==> src/rtl/stream_demux_1to2_pkg.sv <==
// -----------------------------------------------------------------------------
// stream_demux_1to2_pkg
//   Shared constants and helpers for the 1-to-2 stream demultiplexer.
//   The FIFO depth stays private to fifo_2entry. This package only carries
//   the fan-out count and the routing decode that the top level uses.
// -----------------------------------------------------------------------------
package stream_demux_1to2_pkg;

   // Number of output streams the demux fans out to.
   localparam int NUM_OUTS = 2;

   // True when a word steered by 'sel' belongs to output 'idx'.
   function automatic logic routed_to(input logic sel, input int idx);
      return (int'(sel) == idx);
   endfunction

endpackage

==> src/rtl/fifo_2entry.sv <==
// -----------------------------------------------------------------------------
// fifo_2entry
//   Two-entry synchronous FIFO with a registered occupancy count.
//   The read and write pointers are single bits, so they wrap from 1 back
//   to 0 without any extra logic. A push while full is ignored, and so is
//   a pop while empty. This keeps the occupancy within 0..2 even if the
//   caller does not gate its requests.
//
// Ports
//   clk        : rising-edge clock
//   reset      : asynchronous active-high reset of pointers and count
//   push       : write push_data this cycle (ignored when full)
//   push_data  : word to store
//   pop        : discard the head word this cycle (ignored when empty)
//   pop_data   : head word; don't-care when empty
//   full       : two words held
//   empty      : no words held
// -----------------------------------------------------------------------------
module fifo_2entry #(
   parameter int DATA_WIDTH = 8
) (
   input  logic                  clk,
   input  logic                  reset,
   input  logic                  push,
   input  logic [DATA_WIDTH-1:0] push_data,
   input  logic                  pop,
   output logic [DATA_WIDTH-1:0] pop_data,
   output logic                  full,
   output logic                  empty
);

   localparam int          DEPTH     = 2;
   localparam logic [1:0]  COUNT_MAX = 2'(DEPTH);

   logic [DATA_WIDTH-1:0] mem [DEPTH];
   logic                  wr_ptr;
   logic                  rd_ptr;
   logic [1:0]            count;
   logic                  do_push;
   logic                  do_pop;

   assign full    = (count == COUNT_MAX);
   assign empty   = (count == 2'd0);
   assign do_push = push & ~full;
   assign do_pop  = pop & ~empty;

   // Control state: pointers and occupancy. A simultaneous push and pop
   // advances both pointers and leaves the count unchanged.
   always_ff @(posedge clk or posedge reset) begin
      if (reset) begin
         wr_ptr <= 1'b0;
         rd_ptr <= 1'b0;
         count  <= 2'd0;
      end else begin
         if (do_push) wr_ptr <= ~wr_ptr;
         if (do_pop)  rd_ptr <= ~rd_ptr;
         case ({do_push, do_pop})
            2'b10:   count <= count + 2'd1;
            2'b01:   count <= count - 2'd1;
            default: count <= count;
         endcase
      end
   end

   // Storage is data only. A reset empties the queue through the count,
   // so the stale contents are never observed.
   always_ff @(posedge clk) begin
      if (do_push) mem[wr_ptr] <= push_data;
   end

   assign pop_data = mem[rd_ptr];

endmodule

==> src/rtl/stream_demux_1to2.sv <==
// -----------------------------------------------------------------------------
// stream_demux_1to2
//   Routes one valid/ready input stream to one of two outputs. Each output
//   has its own 2-entry FIFO, so a stall on one output never blocks words
//   bound for the other.
//   in_ready depends only on the registered fullness of the selected queue,
//   never on out_ready. A full queue therefore refuses a push even in a
//   cycle where it is being drained. The push is accepted one cycle later.
//
// Ports
//   clk        : rising-edge clock
//   reset      : asynchronous active-high reset; empties both queues
//   in_data    : word offered by upstream
//   in_sel     : destination of in_data (0 -> out 0, 1 -> out 1)
//   in_valid   : upstream word valid
//   in_ready   : selected queue has room this cycle
//   out_vec    : head word of each queue (don't-care when not valid)
//   out_valid  : queue i holds at least one word
//   out_ready  : downstream i consumes out_vec[i]
//   out_empty  : queue i holds no words
// -----------------------------------------------------------------------------
module stream_demux_1to2
   import stream_demux_1to2_pkg::*;
#(
   parameter int DATA_WIDTH = 8
) (
   input  logic                  clk,
   input  logic                  reset,
   input  logic [DATA_WIDTH-1:0] in_data,
   input  logic                  in_sel,
   input  logic                  in_valid,
   output logic                  in_ready,
   output logic [DATA_WIDTH-1:0] out_vec [1:0],
   output logic [1:0]            out_valid,
   input  logic [1:0]            out_ready,
   output logic [1:0]            out_empty
);

   logic [NUM_OUTS-1:0] push;
   logic [NUM_OUTS-1:0] pop;
   logic [NUM_OUTS-1:0] full;
   logic [NUM_OUTS-1:0] empty;
   logic                in_xfer;

   assign in_ready = ~full[in_sel];
   assign in_xfer  = in_valid & in_ready;

   for (genvar i = 0; i < NUM_OUTS; i++) begin : g_out
      // Pops are qualified by occupancy, so out_ready on an idle output
      // has no effect.
      assign push[i] = in_xfer & routed_to(in_sel, i);
      assign pop[i]  = out_ready[i] & ~empty[i];

      fifo_2entry #(
         .DATA_WIDTH (DATA_WIDTH)
      ) u_fifo (
         .clk       (clk),
         .reset     (reset),
         .push      (push[i]),
         .push_data (in_data),
         .pop       (pop[i]),
         .pop_data  (out_vec[i]),
         .full      (full[i]),
         .empty     (empty[i])
      );

      assign out_valid[i] = ~empty[i];
      assign out_empty[i] = empty[i];
   end

endmodule

==> config.mk <==
export PLATFORM = asap7
export DESIGN_NAME = stream_demux_1to2
export DESIGN_NICKNAME = d
export VERILOG_FILES = /design/src/rtl/stream_demux_1to2_pkg.sv /design/src/rtl/fifo_2entry.sv /design/src/rtl/stream_demux_1to2.sv
export SDC_FILE = /design/constraint.sdc
export NUM_CORES = 1
export LEC_CHECK = 0
export ABC_AREA = 1
export BUFFER_PORTS_ARGS = -buffer_cell BUFx4_ASAP7_75t_R
export CAP_MARGIN = 25
export CORE_MARGIN = 2
export CORE_UTILIZATION = 55
export CORNER = WC
export DETAILED_ROUTE_END_ITERATION = 8
export PLACE_DENSITY = 0.87
export SLEW_MARGIN = 20
export SYNTH_ARGS = -nofsm -noshare
export SYNTH_HDL_FRONTEND = slang
export SYNTH_SLANG_ARGS = --single-unit
==> constraint.sdc <==
# times in ps, capacitances in fF
create_clock -name clk -period 495 [get_ports clk]
set_clock_uncertainty 20 [all_clocks]
set_input_delay 24.75 -clock clk [delete_from_list [all_inputs] [get_ports clk]]
set_output_delay 24.75 -clock clk [all_outputs]
set_load 0.5 [all_outputs]
==> flow_summary.json <==
{
  "hold_viol": 0,
  "maxSlewViolCount": 0,
  "nNetsFinal": 316,
  "syn_inst": 228,
  "cts.reportedPaths.clkPinSlew_ps": 54,
  "synth_flop_cell": "DFFHQNx1",
  "antenna_cells": 0,
  "cts_buffers": 5,
  "path_cells": "BUFx2, AO21x1, BUFx4",
  "drive_gt1_share_pct": 34.7,
  "cts-resized-gates": 0,
  "vias": 2082,
  "synth_most_common_cell": "NAND2x1",
  "cts_max_level": 2,
  "startpoint_type": "flip-flop",
  "crit_arrival_ps": 406,
  "dr.pass1.iters": 3,
  "grt_start_max_net_pins": 18,
  "drt-wirelength-per-cell_um": 1.53,
  "drt-initial-drc-count": 31,
  "pwr-share-clk_pct": 10.0,
  "synth_compound_area_share_pct": 15.7,
  "status": "completed",
  "drtAntennaViolNets": 0,
  "async_flop_share_pct": 20.0,
  "synth_comb_area_leader": "simple AND/OR/NAND/NOR gates",
  "yosysWarnings": 1,
  "rsz0062_at_grt": "no",
  "synth_adder_area_share_pct": 0,
  "syn_area_per_cell_sq_um": 0.135,
  "ys_seq_area_share_pct": 40.1,
  "p_per_area_nw_per_um2": 10700,
  "switching_share_pct": 35.2,
  "pin_count": 35,
  "grt_usage_pct": 5.18,
  "max_freq_ghz": 2.22,
  "hpwl_um": 403,
  "clock-sinks": 40,
  "core_sq_um": 53.9,
  "cp_slowest_cell": "DFFASRHQNx1",
  "die_w_um": 11.5,
  "portBuffers": 34,
  "slew_headroom_pct": 27.4,
  "power.switching_mw": 0.145,
  "synth_cell_types": 21,
  "area_growth_pct": 25.2,
  "cpPeakStageDelay_ps": 187,
  "rows": 27,
  "cts-root-buf": "BUFx2",
  "cts_tree": "done",
  "end_kind": "primary output",
  "setup_viol": 0,
  "synth_top_cell_by_area": "DFFHQNx1",
  "worstSetupPathType": "reg2out",
  "cap_violations": 0,
  "critPathLaunch": "g_out[0].u_fifo.rd_ptr$_DFFE_PP0P_",
  "grt_pass1_wl_um": 911,
  "drt-total-wl_um": 547,
  "gp_congestion": 0.517,
  "pwr-share-comb_pct": 45.9,
  "synth-seq-cells": 40,
  "reg2reg_from": "g_out[1].u_fifo.count[0]$_DFFE_PP0P_",
  "power_mw": 0.412,
  "grt_pass1_vias": 1975,
  "tightest_slew_ps": 232,
  "period_share_pct": 91.1,
  "drc": 0,
  "viasPerCell": 5.83,
  "vdd_drop_max_mv": 2.47,
  "dieArea_sq_um": 132,
  "synth_area_sq_um": 30.9,
  "synth_xor_area_share_pct": 3.12,
  "synthTopCellsByArea": "DFFHQNx1, NAND2x1, DFFASRHQNx1, NAND3x1, OAI21x1",
  "power_leakage_nw": 399,
  "worstHoldPathType": "in2async",
  "p_seq_share_pct": 44.1,
  "start_util_pct": 57.2,
  "p_int_mw": 0.266,
  "worst-path-max-fanout": 16,
  "grt_overflow": 0,
  "fin_setup_tns_ps": 0,
  "synthTopCellsByCount": "NAND2x1, DFFHQNx1, AO21x1, INVx1, NOR2x1",
  "yosys.area_share.simple_pct": 34.1,
  "fin_crit_ps": 451,
  "die_height_um": 11.5,
  "yosysTopAreaCellShare_pct": 30.2,
  "worstPathRequired_ps": 450,
  "clockBufferDepth": 2,
  "clk_latency_ps": 78
}
placed cells by master (no fill, tap or decap):
master	count
BUFx2	42
NAND2x1	36
BUFx4	34
DFFHQNx1	32
AO21x1	26
INVx1	25
NOR2x1	22
OAI21x1	20
NAND3x1	18
NAND2x2	10
DFFASRHQNx1	8
TIEHIx1	8
XOR2x2	6
AND2x2	5
NOR2x2	3
AOI21x1	2
INVx2	2
AND3x1	1
AND2x4	1
BUFx10	1
INVx3	1
per-stage QoR:
step	utilization, %	hold WS [ps]	instances	worst slack (ps)	cell area, sq um
global route	71.6	1.77	357	25.1	38.6
detailed placement	66.0	49.6	317	87.7	35.6
global placement	66.0	49.7	317	95.3	35.6
CTS	71.4	1.05	355	43.5	38.5
floorplan	-	2.77	235	136	31.2
finish	71.6	2.86	357	44.2	38.6
worst max-delay path: cells and delay by family (launching register included):
kind            cells  cell delay [ps]
flops               1              187
compound gates      1               32
buf+inv             2              106
layout make-up:
cell class	count	area (sq um)
multi-input cells	150	16.3
fillers	265	15.3
flip-flops and latches	40	12.4
repair buffers	70	6.09
well taps	54	1.57
inverters	27	1.21
clock buffers	7	0.642
tie cells	8	0.350
clock inverters	1	0.0729
flip-flops by register name, indices dropped and copies added, names as in the netlist:
signal	cells
g_out.u_fifo.count	4
g_out.u_fifo.mem	32
g_out.u_fifo.rd_ptr	2
g_out.u_fifo.wr_ptr	2
cells by family (layout without fill, tap and decap cells):
| family | Yosys count | count (layout) |
|---|---|---|
| AO/OA/AOI/OAI | 48 | 48 |
| AND/OR/NAND/NOR | 96 | 96 |
| flip-flops | 40 | 40 |
| buffers and inverters | 37 | 105 |
| other | 1 | 8 |
| XOR/XNOR | 6 | 6 |
power by group through the flow:
stage / Sequential (mW) / Clock (mW) / Combinational, mW
floorplan: 0.168 / 0 / 0.144
global placement: 0.185 / 0 / 0.184
detailed placement: 0.186 / 0 / 0.187
CTS: 0.182 / 0.0415 / 0.191
global route: 0.185 / 0.0437 / 0.201
finish: 0.182 / 0.0410 / 0.189
per-layer routing:
layer	wire [um]	global-route usage [%]	vias to the layer above	part of all wire, %
M1	-	-	852	-
M2	207	10.7	1126	38
M3	278	10.5	82	51
M4	36	1.82	22	6.6
M5	24	2.09	0	4.4
M6	0	0	0	0
M7	0	0	-	0
what timing repair did:
item,CTS,global route
setup endpoints to repair,0,0
setup buffers,0,0
hold endpoints to repair,47,3
hold buffers,30,2
final timing paths:
kind                                                             end  slack (ps)  depth (start not counted)
worst max-delay path                                      out_vec[3]          44                          3
worst max register to register   g_out[1].u_fifo.mem[0][4]$_DFFE_PP_          80                          6
worst min-delay path              g_out[0].u_fifo.rd_ptr$_DFFE_PP0P_           3                          4
worst min register to register   g_out[1].u_fifo.mem[0][0]$_DFFE_PP_          56                          1
min in group clk                g_out[1].u_fifo.count[1]$_DFFE_PP0P_           7                          6
max in group asynchronous         g_out[1].u_fifo.wr_ptr$_DFFE_PP0P_         416                          4
Note: power is estimated with default switching activity, not from simulation.
